This design was run with modified .lib files in place of the original ASAP7 PDK's. Gate delays, capacitances and power were changed (see the excerpt below), so these are not the results of the original ASAP7. The PDK's .lef, .gds and wire RC files are unchanged.

$ cat src/rtl/pc_sequencer.sv
// Program-flow sequencer: registered PC with start/run/done control, stall,
// PC-relative branch/call, a bounded return-address stack and sticky stack errors.
module pc_sequencer #(
    parameter int PC_W        = 12,
    parameter int OFF_W       = 8,
    parameter int STACK_DEPTH = 4,
    parameter int START_ADDR  = 0
) (
    input  logic             clk,
    input  logic             reset,
    input  logic             start,
    input  logic             stall,
    input  logic             branch_en,
    input  logic             call,
    input  logic             ret,
    input  logic             halt,
    input  logic [OFF_W-1:0] branch_off,
    output logic [PC_W-1:0]  pc,
    output logic             done,
    output logic             running,
    output logic             stack_err
);

    localparam int SP_W  = $clog2(STACK_DEPTH + 1);
    localparam int IDX_W = (STACK_DEPTH > 1) ? $clog2(STACK_DEPTH) : 1;
    localparam int EXT_W = PC_W - OFF_W;

    localparam logic [1:0] ST_IDLE = 2'd0;
    localparam logic [1:0] ST_LOAD = 2'd1;
    localparam logic [1:0] ST_RUN  = 2'd2;
    localparam logic [1:0] ST_DONE = 2'd3;

    localparam logic [PC_W-1:0] START_PC = PC_W'(START_ADDR);
    localparam logic [SP_W-1:0] SP_FULL  = SP_W'(STACK_DEPTH);

    logic [1:0]      state_q, state_d;
    logic [PC_W-1:0] pc_q, pc_d;
    logic [SP_W-1:0] sp_q, sp_d;
    logic            stack_err_q, stack_err_d;
    logic            done_q, done_d;
    logic            running_q, running_d;

    // Return-address storage carries no reset; only sp marks valid entries.
    logic [PC_W-1:0] stack_q [STACK_DEPTH];

    logic [PC_W-1:0]  off_ext;
    logic [PC_W-1:0]  pc_inc;
    logic [PC_W-1:0]  pc_jump;
    logic [IDX_W-1:0] push_idx;
    logic [IDX_W-1:0] pop_idx;
    logic             push_en;

    generate
        if (EXT_W > 0) begin : g_sext
            assign off_ext = {{EXT_W{branch_off[OFF_W-1]}}, branch_off};
        end else begin : g_nosext
            assign off_ext = branch_off;
        end
    endgenerate

    assign pc_inc   = pc_q + PC_W'(1);
    assign pc_jump  = pc_inc + off_ext;
    assign push_idx = IDX_W'(sp_q);
    assign pop_idx  = IDX_W'(sp_q - SP_W'(1));

    always_comb begin
        state_d     = state_q;
        pc_d        = pc_q;
        sp_d        = sp_q;
        stack_err_d = stack_err_q;
        push_en     = 1'b0;

        case (state_q)
            ST_IDLE: begin
                if (start) state_d = ST_LOAD;
            end
            ST_LOAD: begin
                if (!start) state_d = ST_RUN;
            end
            ST_RUN: begin
                // One action per cycle, highest priority first.
                if (start) begin
                    state_d = ST_LOAD;
                end else if (halt) begin
                    state_d = ST_DONE;
                end else if (stall) begin
                    pc_d = pc_q;
                end else if (ret) begin
                    if (sp_q != '0) begin
                        pc_d = stack_q[pop_idx];
                        sp_d = sp_q - SP_W'(1);
                    end else begin
                        stack_err_d = 1'b1;
                        pc_d        = pc_inc;
                    end
                end else if (call) begin
                    if (sp_q < SP_FULL) begin
                        push_en = 1'b1;
                        sp_d    = sp_q + SP_W'(1);
                    end else begin
                        stack_err_d = 1'b1;
                    end
                    pc_d = pc_jump;
                end else if (branch_en) begin
                    pc_d = pc_jump;
                end else begin
                    pc_d = pc_inc;
                end
            end
            default: begin
                if (start) state_d = ST_LOAD;
            end
        endcase

        // Entering or holding LOAD re-arms the run from a clean state.
        if (state_d == ST_LOAD) begin
            pc_d        = START_PC;
            sp_d        = '0;
            stack_err_d = 1'b0;
        end

        done_d    = (state_d == ST_DONE);
        running_d = (state_d == ST_RUN);
    end

    always_ff @(posedge clk or posedge reset) begin
        if (reset) begin
            state_q     <= ST_IDLE;
            pc_q        <= START_PC;
            sp_q        <= '0;
            stack_err_q <= 1'b0;
            done_q      <= 1'b0;
            running_q   <= 1'b0;
        end else begin
            state_q     <= state_d;
            pc_q        <= pc_d;
            sp_q        <= sp_d;
            stack_err_q <= stack_err_d;
            done_q      <= done_d;
            running_q   <= running_d;
        end
    end

    always_ff @(posedge clk) begin
        if (push_en) stack_q[push_idx] <= pc_inc;
    end

    assign pc        = pc_q;
    assign done      = done_q;
    assign running   = running_q;
    assign stack_err = stack_err_q;

endmodule

$ cat config.mk
export PLATFORM = asap7
export DESIGN_NAME = pc_sequencer
export DESIGN_NICKNAME = d
export VERILOG_FILES = /design/src/rtl/pc_sequencer.sv
export SDC_FILE = /design/constraint.sdc
export NUM_CORES = 1
export LEC_CHECK = 0
export BUFFER_PORTS_ARGS = -buffer_cell BUFx2_ASAP7_75t_R
export CELL_PAD_IN_SITES_DETAIL_PLACEMENT = 1
export CELL_PAD_IN_SITES_GLOBAL_PLACEMENT = 1
export CORE_ASPECT_RATIO = 1.75
export CORE_MARGIN = 0.5
export CORE_UTILIZATION = 53
export CORNER = WC
export DETAILED_ROUTE_END_ITERATION = 10
export PLACE_DENSITY = 0.92
export SYNTH_ARGS = -nofsm -noshare
export SYNTH_HDL_FRONTEND = slang
export SYNTH_SLANG_ARGS = --single-unit
export WC_NLDM_LIB_FILES = /design/modified/asap7sc7p5t_AO_RVT_SS_nldm_211120.lib /design/modified/asap7sc7p5t_INVBUF_RVT_SS_nldm_220122.lib /design/modified/asap7sc7p5t_OA_RVT_SS_nldm_211120.lib /design/modified/asap7sc7p5t_SIMPLE_RVT_SS_nldm_211120.lib /design/modified/asap7sc7p5t_SEQ_RVT_SS_nldm_220123.lib
$ cat constraint.sdc
# times in ps, capacitances in fF
create_clock -name clk -period 2420 [get_ports clk]
set_input_delay 484 -clock clk [delete_from_list [all_inputs] [get_ports clk]]
set_output_delay 484 -clock clk [all_outputs]
set_load 3 [all_outputs]
$ cat asap7_excerpts/config.mk
# Some lines of asap7/config.mk
# A value set with ?= is a default, which the design's own settings replace.
export DONT_USE_CELLS          = *x1p*_ASAP7* *xp*_ASAP7*
export DONT_USE_CELLS          += SDF* ICG*
export PLACE_DENSITY ?= 0.60
export MIN_ROUTING_LAYER       ?= M2
export MIN_CLK_ROUTING_LAYER   ?= M4
export MAX_ROUTING_LAYER       ?= M7
$ cat asap7_excerpts/tech.lef
# Some lines of asap7/lef/asap7_tech_1x_201209.lef
LAYER M2
  TYPE ROUTING ;
  DIRECTION HORIZONTAL ;
  WIDTH 0.018 ;
  PITCH 0.045 0.036 ;
END M2
LAYER M3
  TYPE ROUTING ;
  DIRECTION VERTICAL ;
  PITCH 0.036 ;
  WIDTH 0.018 ;
END M3
LAYER M4
  TYPE ROUTING ;
  DIRECTION HORIZONTAL ;
  PITCH 0.048 ;
  WIDTH 0.024 ;
END M4
LAYER M5
  TYPE ROUTING ;
  DIRECTION VERTICAL ;
  PITCH 0.048 ;
  WIDTH 0.024 ;
END M5
LAYER M6
  TYPE ROUTING ;
  DIRECTION HORIZONTAL ;
  PITCH 0.064 ;
  WIDTH 0.032 ;
END M6
LAYER M7
  TYPE ROUTING ;
  DIRECTION VERTICAL ;
  PITCH 0.064 ;
  WIDTH 0.032 ;
  TYPE ROUTING ;
  DIRECTION VERTICAL ;
END M7
# Some lines of asap7/lef/asap7sc7p5t_28_R_1x_220121a.lef
SITE asap7sc7p5t
  CLASS CORE ;
  SIZE 0.054 BY 0.270 ;
END asap7sc7p5t
$ cat asap7_excerpts/setRC.tcl
# Some lines of asap7/setRC.tcl
# kohm/um and fF/um, for estimates until the routed wires are extracted.
set_layer_rc -layer M2 -resistance 4.62311E-02 -capacitance 1.84542E-01
set_layer_rc -layer M3 -resistance 3.63251E-02 -capacitance 1.53955E-01
set_layer_rc -layer M4 -resistance 2.03083E-02 -capacitance 1.89434E-01
set_layer_rc -layer M5 -resistance 1.93005E-02 -capacitance 1.71593E-01
set_layer_rc -layer M6 -resistance 1.18619E-02 -capacitance 1.76146E-01
set_layer_rc -layer M7 -resistance 1.25311E-02 -capacitance 1.47030E-01
set_wire_rc -signal -resistance 3.23151E-02 -capacitance 1.73323E-01
set_wire_rc -clock -resistance 5.13971E-02 -capacitance 1.44549E-01
$ cat asap7_excerpts/modified/cells.lib
/* Modified .lib (not the original ASAP7 values) */
/* An excerpt, not the whole library; the values are the modified ones that the flow read. Cells:
   for some kinds of gate, the type with the most total area after synthesis. It also covers part of
   the worst setup path after layout. Delay tables are given for some arcs of that path, cut to the
   rows and columns near its slews and loads. Where several tables fit an arc's edges, the slowest
   sets its delay; tables that set no delay on this path are left out. Further tables are examples,
   with their first few index points only. All files have the units and conditions of the first.
   Other cells, attributes and tables are omitted. */
/* /design/modified/asap7sc7p5t_AO_RVT_SS_nldm_211120.lib (modified) */
library (asap7sc7p5t_AO_RVT_SS_nldm_211120) {
  delay_model : table_lookup;
  capacitive_load_unit (1,ff);
  leakage_power_unit : "1pW";
  time_unit : "1ps";
  voltage_unit : "1V";
  input_threshold_pct_fall : 50;
  input_threshold_pct_rise : 50;
  nom_voltage : 0.63;
  output_threshold_pct_fall : 50;
  output_threshold_pct_rise : 50;
  slew_lower_threshold_pct_fall : 10;
  slew_lower_threshold_pct_rise : 10;
  slew_upper_threshold_pct_fall : 90;
  slew_upper_threshold_pct_rise : 90;
  lu_table_template (delay_template_7x7_x1) {
    variable_1 : input_net_transition;
    variable_2 : total_output_net_capacitance;
  }
  power_lut_template (power_template_7x7_x1) {
    variable_1 : input_transition_time;
    variable_2 : total_output_net_capacitance;
  }
  cell (AO21x1_ASAP7_75t_R) {
    area : 0.08748;
    leakage_power () {
      value : 718.006;
    }
    pin (Y) {
      direction : output;
      function : "(A1 * A2) + (B)";
      timing () {
        related_pin : "A1";
        timing_sense : positive_unate;
        timing_type : combinational;
        cell_rise (delay_template_7x7_x1) {
          index_1 ("5, 10, 20");
          index_2 ("0.72, 1.44");
          values ( \
            "29.4365, 35.7004", \
            "30.9428, 37.2104", \
            "33.8563, 40.083" \
          );
        }
      }
      internal_power () {
        related_pin : "B";
        when : "(!A1 * !A2)";
        rise_power (power_template_7x7_x1) {
          index_1 ("5, 10");
          index_2 ("0.72, 1.44");
          values ( \
            "0.132108, 0.136442", \
            "0.128281, 0.132783" \
          );
        }
      }
    }
    pin (A1) {
      direction : input;
      capacitance : 0.576247;
    }
    pin (A2) {
      direction : input;
      capacitance : 0.591642;
    }
    pin (B) {
      direction : input;
      capacitance : 0.592638;
    }
  }
}
/* /design/modified/asap7sc7p5t_INVBUF_RVT_SS_nldm_220122.lib (modified) */
library (asap7sc7p5t_INVBUF_RVT_SS_nldm_211120) {
  lu_table_template (delay_template_7x7_x1) {
    variable_1 : input_net_transition;
    variable_2 : total_output_net_capacitance;
  }
  cell (BUFx2_ASAP7_75t_R) {
    area : 0.0729;
    leakage_power () {
      value : 1244.69;
    }
    pin (Y) {
      direction : output;
      function : "A";
      timing () {
        related_pin : "A";
        timing_sense : positive_unate;
        timing_type : combinational;
        cell_rise (delay_template_7x7_x1) {
          index_1 ("5, 10, 20");
          index_2 ("1.44, 2.88, 5.76");
          values ( \
            "31.9733, 38.9133, 51.5687", \
            "34.4585, 41.4295, 53.9547", \
            "39.1651, 46.0732, 58.7403" \
          );
        }
      }
    }
    pin (A) {
      direction : input;
      capacitance : 0.62806;
    }
  }
  cell (INVx1_ASAP7_75t_R) {
    area : 0.04374;
    leakage_power () {
      value : 304.078;
    }
    pin (Y) {
      direction : output;
      function : "!A";
      timing () {
        related_pin : "A";
        timing_sense : negative_unate;
        timing_type : combinational;
        cell_rise (delay_template_7x7_x1) {
          index_1 ("20, 40, 80");
          index_2 ("2.88, 5.76, 11.52, 23.04");
          values ( \
            "44.2666, 72.0321, 127.573, 238.755", \
            "55.7278, 83.5737, 138.946, 249.722", \
            "75.3852, 106.513, 162.058, 272.484" \
          );
        }
      }
    }
    pin (A) {
      direction : input;
      capacitance : 0.81606;
    }
  }
}
/* /design/modified/asap7sc7p5t_OA_RVT_SS_nldm_211120.lib (modified) */
library (asap7sc7p5t_OA_RVT_SS_nldm_211120) {
  lu_table_template (delay_template_7x7_x1) {
    variable_1 : input_net_transition;
    variable_2 : total_output_net_capacitance;
  }
  cell (OA211x2_ASAP7_75t_R) {
    area : 0.11664;
    leakage_power () {
      value : 920.335;
    }
    pin (Y) {
      direction : output;
      function : "(A1 * B * C) + (A2 * B * C)";
      timing () {
        related_pin : "A2";
        timing_sense : positive_unate;
        timing_type : combinational;
        cell_rise (delay_template_7x7_x1) {
          index_1 ("20, 40");
          index_2 ("1.44, 2.88, 5.76, 11.52");
          values ( \
            "53.1725, 61.4601, 75.3989, 100.352", \
            "61.2136, 69.479, 83.4081, 108.354" \
          );
        }
      }
    }
    pin (A1) {
      direction : input;
      capacitance : 0.561122;
    }
    pin (A2) {
      direction : input;
      capacitance : 0.59694;
    }
    pin (B) {
      direction : input;
      capacitance : 0.452528;
    }
    pin (C) {
      direction : input;
      capacitance : 0.465193;
    }
  }
}
/* /design/modified/asap7sc7p5t_SIMPLE_RVT_SS_nldm_211120.lib (modified) */
library (asap7sc7p5t_SIMPLE_RVT_SS_nldm_211120) {
  lu_table_template (delay_template_7x7_x1) {
    variable_1 : input_net_transition;
    variable_2 : total_output_net_capacitance;
  }
  power_lut_template (power_template_7x7_x1) {
    variable_1 : input_transition_time;
    variable_2 : total_output_net_capacitance;
  }
  cell (AND2x2_ASAP7_75t_R) {
    area : 0.08748;
    leakage_power () {
      value : 1671.26;
    }
    pin (Y) {
      direction : output;
      function : "(A * B)";
    }
    pin (A) {
      direction : input;
      capacitance : 0.572795;
    }
    pin (B) {
      direction : input;
      capacitance : 0.627697;
    }
  }
  cell (AND3x1_ASAP7_75t_R) {
    area : 0.08748;
    pin (Y) {
      direction : output;
      function : "(A * B * C)";
      timing () {
        related_pin : "C";
        timing_sense : positive_unate;
        timing_type : combinational;
        cell_fall (delay_template_7x7_x1) {
          index_1 ("20, 40, 80");
          index_2 ("1.44, 2.88");
          values ( \
            "41.4239, 51.1", \
            "50.0168, 59.7143", \
            "62.0809, 72.053" \
          );
        }
      }
    }
    pin (A) {
      direction : input;
      capacitance : 0.702295;
    }
    pin (B) {
      direction : input;
      capacitance : 0.65425;
    }
    pin (C) {
      direction : input;
      capacitance : 0.653239;
    }
  }
  cell (FAx1_ASAP7_75t_R) {
    area : 0.20412;
    leakage_power () {
      value : 1609.48;
    }
    pin (CON) {
      direction : output;
      function : "(!A * !B) + (!A * !CI) + (!B * !CI)";
      timing () {
        related_pin : "B";
        timing_sense : negative_unate;
        timing_type : combinational;
        when : "(A * !CI)";
        cell_fall (delay_template_7x7_x1) {
          index_1 ("80, 160");
          index_2 ("1.44, 2.88, 5.76");
          values ( \
            "78.8066, 99.7896, 137.227", \
            "104.672, 133.124, 178.281" \
          );
        }
      }
    }
    pin (SN) {
      direction : output;
      function : "(A * B * !CI) + (A * !B * CI) + (!A * B * CI) + (!A * !B * !CI)";
    }
    pin (A) {
      direction : input;
      capacitance : 1.95045;
    }
    pin (B) {
      direction : input;
      capacitance : 2.13413;
    }
    pin (CI) {
      direction : input;
      capacitance : 1.61948;
    }
  }
  cell (NAND2x1_ASAP7_75t_R) {
    area : 0.08748;
    leakage_power () {
      value : 591.542;
    }
    pin (Y) {
      direction : output;
      function : "(!A) + (!B)";
    }
    pin (A) {
      direction : input;
      capacitance : 0.860156;
    }
    pin (B) {
      direction : input;
      capacitance : 0.859733;
    }
  }
  cell (NAND3x1_ASAP7_75t_R) {
    area : 0.16038;
    pin (Y) {
      direction : output;
      function : "(!A) + (!B) + (!C)";
      timing () {
        related_pin : "C";
        timing_sense : negative_unate;
        timing_type : combinational;
        cell_rise (delay_template_7x7_x1) {
          index_1 ("10, 20, 40");
          index_2 ("0.72, 1.44");
          values ( \
            "32.3765, 39.4519", \
            "37.282, 44.5176", \
            "48.0027, 55.2369" \
          );
        }
      }
    }
    pin (A) {
      direction : input;
      capacitance : 1.12093;
    }
    pin (B) {
      direction : input;
      capacitance : 1.08913;
    }
    pin (C) {
      direction : input;
      capacitance : 1.04093;
    }
  }
  cell (NOR2x1_ASAP7_75t_R) {
    area : 0.08748;
    leakage_power () {
      value : 838.569;
    }
    pin (Y) {
      direction : output;
      function : "(!A * !B)";
      internal_power () {
        related_pin : "B";
        rise_power (power_template_7x7_x1) {
          index_1 ("5, 10");
          index_2 ("0.72, 1.44, 2.88");
          values ( \
            "0.153994, 0.156235, 0.157466", \
            "0.149865, 0.152554, 0.154803" \
          );
        }
      }
    }
    pin (A) {
      direction : input;
      capacitance : 1.14705;
    }
    pin (B) {
      direction : input;
      capacitance : 1.1659;
    }
  }
  cell (NOR3x1_ASAP7_75t_R) {
    area : 0.16038;
    pin (Y) {
      direction : output;
      function : "(!A * !B * !C)";
      timing () {
        related_pin : "C";
        timing_sense : negative_unate;
        timing_type : combinational;
        cell_rise (delay_template_7x7_x1) {
          index_1 ("10, 20, 40");
          index_2 ("1.44, 2.88, 5.76");
          values ( \
            "28.0605, 38.9195, 60.5136", \
            "31.1197, 41.9681, 63.5973", \
            "35.8353, 46.966, 68.6264" \
          );
        }
      }
    }
    pin (A) {
      direction : input;
      capacitance : 1.50871;
    }
    pin (B) {
      direction : input;
      capacitance : 1.46247;
    }
    pin (C) {
      direction : input;
      capacitance : 1.40743;
    }
  }
  cell (OR4x1_ASAP7_75t_R) {
    area : 0.10206;
    leakage_power () {
      value : 599.111;
    }
    pin (Y) {
      direction : output;
      function : "(A) + (B) + (C) + (D)";
      timing () {
        related_pin : "A";
        timing_sense : positive_unate;
        timing_type : combinational;
        cell_rise (delay_template_7x7_x1) {
          index_1 ("5, 10");
          index_2 ("0.72, 1.44, 2.88");
          values ( \
            "15.4666, 19.3818, 26.8824", \
            "16.9701, 20.886, 28.4275" \
          );
        }
      }
    }
    pin (A) {
      direction : input;
      capacitance : 0.614927;
    }
    pin (B) {
      direction : input;
      capacitance : 0.565967;
    }
    pin (C) {
      direction : input;
      capacitance : 0.561497;
    }
    pin (D) {
      direction : input;
      capacitance : 0.58269;
    }
  }
  cell (TIEHIx1_ASAP7_75t_R) {
    area : 0.04374;
    leakage_power () {
      value : 0.82382;
    }
    pin (H) {
      direction : output;
      function : "1";
    }
  }
  cell (XNOR2x2_ASAP7_75t_R) {
    area : 0.16038;
    leakage_power () {
      value : 1443.18;
    }
    pin (Y) {
      direction : output;
      function : "(A * B) + (!A * !B)";
    }
    pin (A) {
      direction : input;
      capacitance : 1.21796;
    }
    pin (B) {
      direction : input;
      capacitance : 1.15937;
    }
  }
  cell (XOR2x2_ASAP7_75t_R) {
    area : 0.16038;
    pin (Y) {
      direction : output;
      function : "(A * !B) + (!A * B)";
      timing () {
        related_pin : "A";
        timing_sense : positive_unate;
        timing_type : combinational;
        when : "!B";
        cell_fall (delay_template_7x7_x1) {
          index_1 ("40, 80, 160");
          index_2 ("1.44, 2.88, 5.76");
          values ( \
            "74.1049, 82.1992, 95.4305", \
            "90.9124, 99.2791, 112.323", \
            "114.009, 122.857, 136.864" \
          );
        }
      }
    }
    pin (A) {
      direction : input;
      capacitance : 1.14379;
    }
    pin (B) {
      direction : input;
      capacitance : 1.21656;
    }
  }
}
/* /design/modified/asap7sc7p5t_SEQ_RVT_SS_nldm_220123.lib (modified) */
library (asap7sc7p5t_SEQ_RVT_SS_nldm_220123) {
  lu_table_template (delay_template_7x7) {
    variable_1 : input_net_transition;
    variable_2 : total_output_net_capacitance;
  }
  power_lut_template (passive_power_template_7x1) {
    variable_1 : input_transition_time;
  }
  cell (DFFASRHQNx1_ASAP7_75t_R) {
    area : 0.37908;
    pin (QN) {
      direction : output;
      function : "IQN";
      timing () {
        related_pin : "CLK";
        timing_sense : non_unate;
        timing_type : rising_edge;
        cell_fall (delay_template_7x7) {
          index_1 ("20, 40, 80");
          index_2 ("5.76, 11.52");
          values ( \
            "141.676, 177.299", \
            "149.197, 184.859", \
            "161.268, 196.935" \
          );
        }
      }
    }
    pin (CLK) {
      direction : input;
      capacitance : 0.620594;
    }
    pin (D) {
      direction : input;
      capacitance : 0.75477;
    }
    pin (RESETN) {
      direction : input;
      capacitance : 1.00676;
    }
    pin (SETN) {
      direction : input;
      capacitance : 1.46777;
    }
    ff (IQN,IQNN) {
      clear : "!SETN";
      clocked_on : "CLK";
      next_state : "!D";
      preset : "!RESETN";
    }
  }
  cell (DFFHQNx1_ASAP7_75t_R) {
    area : 0.2916;
    leakage_power () {
      value : 2109.32;
    }
    pin (QN) {
      direction : output;
      function : "IQN";
    }
    pin (CLK) {
      direction : input;
      capacitance : 0.638692;
      internal_power () {
        when : "(!D * !QN)";
        fall_power (passive_power_template_7x1) {
          index_1 ("5, 10, 20");
          values ( \
            "0.640849, 0.637863, 0.632045" \
          );
        }
      }
    }
    pin (D) {
      direction : input;
      capacitance : 0.750358;
    }
    ff (IQN,IQNN) {
      clocked_on : "CLK";
      next_state : "!D";
    }
  }
}
Results with the modified .lib:
Word level (Yosys, flattened, before mapping)
Memory sizes are Yosys's and may differ from the RTL's. Cells that the tools add are included.

Memories kept: 1. Register bits after elaboration: 20. RAM bits: 48. Logic and storage cells: 71.

Order comparisons: 1. Equality and inequality tests: 11. Reductions and logical operators: 7. Muxes and demuxes: 41. Add/subtract/negate cells: 4.

Memory list: stack_q (depth 4, width 12, read ports 1, clocked after Yosys merged registers in 0, wr ports 1, RTL line 44) `logic [PC_W-1:0] stack_q [STACK_DEPTH];`.

Operators by type and width (count): $mux W12 (9); $mux W3 (9); $mux W1 (18); $reduce_and A7 Y1 (2); $add A12 B1 Y12 const B (1); $add A12 B12 Y12 (1); $reduce_bool A3 Y1 (3); $mux W2 (4); $eq A2 B2 Y1 const B (3); $ne A2 B1 Y1 const B (3); $ne A3 B2 Y1 const B (2); $eq A2 B1 Y1 const B (2); $pmux W2 S2 (1); $reduce_and A4 Y1 (1); $add A3 B1 Y3 const B (1); $lt A3 B3 Y1 const B (1); $ne A3 B1 Y1 const B (1); $sub A3 B1 Y3 const B (1); $reduce_bool A2 Y1 (1).

Longest topological paths before layout
Word-level depth: 10. Mapped depth: 13. Mapped depth without buffers: 12.

Least setup slack after synthesis
Ideal clock, no wire load.

Kind: in2reg. Start point: input branch_off[1]. End point: register pc_q[11], in the netlist pc[11]. Path buffers: 0. Stages: 11. Path slack: 1182.4 ps. Setup time: 46.7 ps. Arrival: 1190.9 ps. Cell sequence: INVx1 -> FAx1 -> FAx1 -> INVx1 -> AND3x1 -> NOR3x1 -> OA31x2 -> OA211x2 -> OA21x2 -> OR4x1 -> NAND3x1.

Cells in the longest elaborated chain, start to end: 9.

RTL lines: from (decl) (RTL line 17) `input logic [OFF_W-1:0] branch_off,`; $add A12 B12 Y12 * (RTL line 62) `assign pc_jump = pc_inc + off_ext;`; $mux W12 (RTL line 104) `end else if (branch_en) begin`; $mux W12 * (RTL line 96) `end else if (call) begin`; $mux W12 * (RTL line 88) `end else if (ret) begin`; $mux W12 * (RTL line 86) `end else if (stall) begin`; $mux W12 * (RTL line 84) `end else if (halt) begin`; $mux W12 * (RTL line 82) `if (start) begin`; $mux W12 * (RTL line 73) `case (state_q)`; $mux W12 * (RTL line 116) `if (state_d == ST_LOAD) begin`; to (signal assigned) (RTL line 136) `pc_q <= pc_d;`; to (decl) (RTL line 37) `logic [PC_W-1:0] pc_q, pc_d;`.

Mark *: on every way between the ends. The rest lies on a longest branch, timed or not. The select of a mux whose other input is x is not followed. A chain may end at the register's enable or synchronous reset.

Worst setup path after layout
Start point: register pc_q[0], in the netlist pc[0]. End point: register pc_q[11], in the netlist pc[11].

Cells in the longest elaborated chain, start to end: 10. Elaborated cells between the ends (all ways): 11. Classes of those cells: 2 x add/sub; 9 x mux.

RTL lines: $add A12 B1 Y12 * (RTL line 61) `assign pc_inc = pc_q + PC_W'(1);`; $add A12 B12 Y12 (RTL line 62); $mux W12 (RTL line 104); $mux W12 (RTL line 96); $mux W12 * (RTL line 88); $mux W12 * (RTL line 86); $mux W12 * (RTL line 84); $mux W12 * (RTL line 82); $mux W12 * (RTL line 73); $mux W12 * (RTL line 116).

Marked as above.

The excerpt's cells in the synthesized netlist
Instances and area: DFFHQNx1 (count 48, area of all instances 13.997 sq um); DFFASRHQNx1 (count 20, area of all instances 7.582 sq um); AO21x1 (count 67, area of all instances 5.861 sq um); NOR2x1 (count 57, area of all instances 4.986 sq um); NAND2x1 (count 39, area of all instances 3.412 sq um); XNOR2x2 (count 19, area of all instances 3.047 sq um); OA211x2 (count 25, area of all instances 2.916 sq um); INVx1 (count 61, area of all instances 2.668 sq um); AND2x2 (count 24, area of all instances 2.100 sq um); AND3x1 (count 22, area of all instances 1.925 sq um); BUFx2 (count 22, area of all instances 1.604 sq um); OR4x1 (count 13, area of all instances 1.327 sq um); NOR3x1 (count 4, area of all instances 0.642 sq um); NAND3x1 (count 3, area of all instances 0.481 sq um); FAx1 (count 2, area of all instances 0.408 sq um); XOR2x2 (count 2, area of all instances 0.321 sq um); TIEHIx1 (count 1, area of all instances 0.044 sq um); types not in the excerpt (29) (count 114, area of all instances 13.720 sq um); total (count 543, area of all instances 67.039 sq um).

Cell delays on the worst setup path of the routed design
Loads are pin plus wire capacitance. Wire resistance can move a delay away from a plain table lookup.

Kind: reg2reg. Launch clock arrival: 133.9 ps.

Arc by arc: DFFASRHQNx1 (pins CLK -> QN, edge in and out rise -> fall, wire delay to the input 0.0 ps, input transition 57.1 ps, load 11.39 fF, cell delay 188.2 ps); XOR2x2 (pins A -> Y, edge in and out fall -> fall, wire delay to the input 2.0 ps, input transition 157.5 ps, load 2.62 fF, cell delay 120.5 ps); INVx1 (pins A -> Y, edge in and out fall -> rise, wire delay to the input 0.2 ps, input transition 42.6 ps, load 6.42 fF, cell delay 91.1 ps); FAx1 (pins B -> CON, edge in and out rise -> fall, wire delay to the input 0.7 ps, input transition 152.1 ps, load 2.97 fF, cell delay 131.2 ps); FAx1 (pins CI -> CON, edge in and out fall -> rise, wire delay to the input 0.1 ps, input transition 146.8 ps, load 4.56 fF, cell delay 179.7 ps); INVx1 (pins A -> Y, edge in and out rise -> fall, wire delay to the input 0.2 ps, input transition 263.0 ps, load 0.71 fF, cell delay 59.8 ps); AND3x1 (pins C -> Y, edge in and out fall -> fall, wire delay to the input 0.1 ps, input transition 75.7 ps, load 1.46 fF, cell delay 60.9 ps); NOR3x1 (pins C -> Y, edge in and out fall -> rise, wire delay to the input 0.1 ps, input transition 28.1 ps, load 3.37 fF, cell delay 47.6 ps); OA31x2 (pins A1 -> Y, edge in and out rise -> rise, wire delay to the input 0.2 ps, input transition 106.1 ps, load 1.48 fF, cell delay 89.6 ps); OA211x2 (pins A2 -> Y, edge in and out rise -> rise, wire delay to the input 0.1 ps, input transition 30.0 ps, load 3.39 fF, cell delay 67.7 ps); OA21x2 (pins A2 -> Y, edge in and out rise -> rise, wire delay to the input 0.3 ps, input transition 48.7 ps, load 2.00 fF, cell delay 57.7 ps); OAI21x1 (pins A2 -> Y, edge in and out rise -> fall, wire delay to the input 0.2 ps, input transition 31.4 ps, load 1.27 fF, cell delay 25.5 ps); NAND3x1 (pins C -> Y, edge in and out fall -> rise, wire delay to the input 0.2 ps, input transition 36.0 ps, load 0.89 fF, cell delay 47.6 ps).

Arrival: 1305.4 ps. Required time: 2517.8 ps. Path slack: 1212.4 ps.

Results with the modified .lib:
==> run_results.csv <==
group,metric,value,unit
sta,finalClockSkew,11.4,ps
setup_path,arrival,1305,ps
detailed_routing,dr_total_vias,4944,
worst_hold_path,hold_end,"stack_q[3][0]$_DFFE_PP_",
sta,final_hold_viol_count,0,
global_routing,track_usage,13.0,%
setup_path,regToRegSetupSlack,1212,ps
cts,postCtsSetupBuffers,0,
floorplan,die_h,15.9,µm
cts,cts-hold-fix-buffers,0,
floorplan,core,123,µm²
detailed_routing,drt-pass1-iter-count,4,
cts,clk_path_buf_depth,2,
power,power_density,980,nW/µm²
sta,finalCritPeriodShare,49.9,%
floorplan,die_w,9.50,µm
place,place_ws,1079,ps
power,p_leak,491,nW
sta,tightest_slew,265,ps
sta,maxSlewViolCount,0,
worst_hold_path,hp-class,"reg -> reg",
logic_synthesis,synthFlopType,"DFFHQNx1",
sta,fin_setup_tns,0,ps
setup_path,crit_path_max_fanout,12,
detailed_routing,ant_nets,0,
outcome,run_status,"complete, no violations",
logic_synthesis,synth-seq-cells,68,
logic_synthesis,yosysWarnings,1,
setup_path,crit_path_end_kind,"register",
sta,fmax,828,MHz
layout,finalNetCount,599,
logic_synthesis,syn_area,67.0,µm²
setup_path,path_class,"reg -> reg",
power,vdd_drop_max,0.324,mV
global_routing,grt_pass1_wl,2400,µm
logic_synthesis,synth_cells,543,
layout,drive_above_1_share,29.4,%
floorplan,dieArea,151,µm²
setup_path,crit_path_start_kind,"register",
place,placedCellCount,678,
sta,rsz0062_at_grt,"false",
cts,cts_buffers,9,
floorplan,io_pins,31,
cts,cts-root-buf,"BUFx4",
sta,setup_viol,0,
logic_synthesis,synth_cell_types,46,
place,dp_hpwl,1200,µm
layout,area_growth,9.70,%
cts,cts_max_level,3,
setup_path,reg2reg_to,"pc[11]$_DFFE_PP0P_",
detailed_routing,drt_wl_total,1550,µm
logic_synthesis,yosysSeqAreaShare,32.2,%
logic_synthesis,synthArstFlopShare,29.4,%
detailed_routing,post-route-drc-count,0,
floorplan,rows,54,
detailed_routing,avgRoutedWirePerCell,2.23,µm
layout,n_antenna_cell,0,
cts,clk_pin_slew,57,ps
detailed_routing,drtIter0Drc,59,
detailed_routing,vias_per_cell,7.12,
setup_path,cp_data_required_time,2518,ps
layout,final_cell_count_no_fill,694,
setup_path,r2r_cells,12,
worst_hold_path,holdPathStages,2,
sta,worst_slack,1212,ps
global_routing,grt-ovfl-total,0,
cts,cts-resized-gates,0,
setup_path,rr_startpoint,"pc[0]$_DFFE_PP0P_",
floorplan,start_util,54.6,%
place,gp_congestion,0.536,
cts,cts_tree,"done",
place,port-buffer-count,30,
cts,insertion_delay,136,ps
worst_hold_path,hold_start,"stack_q[3][0]$_DFFE_PP_",
sta,fin_crit,1208,ps
logic_synthesis,syn_area_per_cell,0.123,µm²
global_routing,grt_max_degree,35,
global_routing,grt_pass1_vias,4870,
job,cap_violations,0,
sta,max-slew-margin-rel,17.3,%
cts,numClockSinks,68,
[cell families (layout without fill, tap and decap cells)]
family	count (synthesis)	after routing	share of synthesized area (%)
AND/OR/NAND/NOR	194	194	26.7
AO/OA/AOI/OAI	161	161	26.9
buffers and inverters	93	117	7.89
flip-flops	68	68	32.2
XOR/XNOR	22	22	5.28
adder cells (fa/ha/maj)	4	4	1.00
other	1	20	0.0652
[registers in the layout, summed over array words and instances (netlist names)]
name,flops
stack_err,1
state_q,2
sp_q,3
pc,12
running,1
stack_q,48
done,1
[through the flow]
stage          utilization, %  instance area (µm²)  hold WS (ps)  total power [mW]
2_1_floorplan               -                 67.9           121            0.0471
3_3_place_gp             58.1                 71.3           124            0.0486
3_5_place_dp             58.1                 71.3           125            0.0488
4_1_cts                  59.9                 73.5           125            0.0721
5_1_grt                  59.9                 73.5           129            0.0733
6_report                 59.9                 73.5           124            0.0721
[worst max-delay path, cell delays in order (launching register included)]
cell and delay [ps]:
DFFASRHQNx1 188, XOR2x2 120, INVx1 91, FAx1 131
FAx1 180, INVx1 60, AND3x1 61, NOR3x1 48
OA31x2 90, OA211x2 68, OA21x2 58, OAI21x1 25
NAND3x1 48
[power by group]
part / internal, mW / leakage [nW] / switching (mW)
sequential: 0.0347 / 128 / 0.00107
combinational: 0.00591 / 336 / 0.00546
clock: 0.0112 / 26.6 / 0.0132
total: 0.0518 / 491 / 0.0197
[synth_stat cells (all sizes together), types with 2 or more instances]
library cell / instances / area, µm²
OR2: 11 / 0.962
AOI22: 2 / 0.292
NAND2: 40 / 3.56
XOR2: 2 / 0.321
AND2: 24 / 2.10
AND4: 2 / 0.204
INV: 63 / 2.78
AOI21: 3 / 0.350
OA221: 2 / 0.467
BUF: 30 / 2.51
OR4: 13 / 1.33
AO221: 3 / 0.437
DFFASRHQN: 20 / 7.58
AO31: 2 / 0.467
AND3: 22 / 1.92
XNOR2: 20 / 3.22
AO32: 7 / 0.816
NOR2: 57 / 4.99
OA21: 20 / 2.04
OR3: 14 / 1.22
AO211: 2 / 0.467
OA211: 25 / 2.92
DFFHQN: 48 / 14.0
OR5: 3 / 0.350
OAI22: 2 / 0.292
OAI21: 14 / 1.63
FA: 2 / 0.408
NOR3: 4 / 0.642
NAND3: 3 / 0.481
MAJ: 2 / 0.262
AO21: 67 / 5.86
AOI211: 4 / 0.700
AO22: 2 / 0.262
OA22: 2 / 0.292
[area by class of cell]
cell class	count	area, µm²
clock buffer	14	2.01
clock inverter	2	0.219
fill	932	49.3
inverter	63	2.80
multi-input combinational	381	40.1
sequential	68	21.6
tap	108	3.15
tie	20	0.875
timing repair buffer	38	2.78
[worst max path at each step]
stage	slack (ps)	depth (start not counted)	endpoint	start
finish	1212	12	pc[11]$_DFFE_PP0P_	pc[0]$_DFFE_PP0P_
global route	1175	12	pc[11]$_DFFE_PP0P_	pc[0]$_DFFE_PP0P_
CTS	1220	12	pc[11]$_DFFE_PP0P_	pc[0]$_DFFE_PP0P_
detailed placement	1079	12	pc[11]$_DFFE_PP0P_	branch_off[0]
global placement	1103	12	pc[9]$_DFFE_PP0P_	branch_off[0]
floorplan	1182	11	pc[11]$_DFFE_PP0P_	branch_off[1]
[per-layer routing]
metal,vias to the layer above,GRT usage [%],wire (µm)
M2,2790,23.2,489
M6,0,0,0
M5,0,3.07,31
M4,35,1.82,84
M7,-,0,0
M3,209,33.3,942
M1,1910,-,-
[cell usage in the layout, fill, tap and decap left out, types with 14 or more instances in the layout]
| cell | synthesis | routed |
|---|---|---|
| AND2x2 | 24 | 24 |
| XNOR2x2 | 19 | 19 |
| AND3x1 | 22 | 22 |
| OAI21x1 | 14 | 14 |
| OR3x1 | 14 | 14 |
| DFFASRHQNx1 | 20 | 20 |
| DFFHQNx1 | 48 | 48 |
| AO21x1 | 67 | 67 |
| NOR2x1 | 57 | 57 |
| INVx1 | 61 | 60 |
| NAND2x1 | 39 | 39 |
| OA211x2 | 25 | 25 |
| TIEHIx1 | 1 | 20 |
| OA21x2 | 20 | 20 |
| BUFx2 | 22 | 37 |
Power figures use the tool's default switching activity.
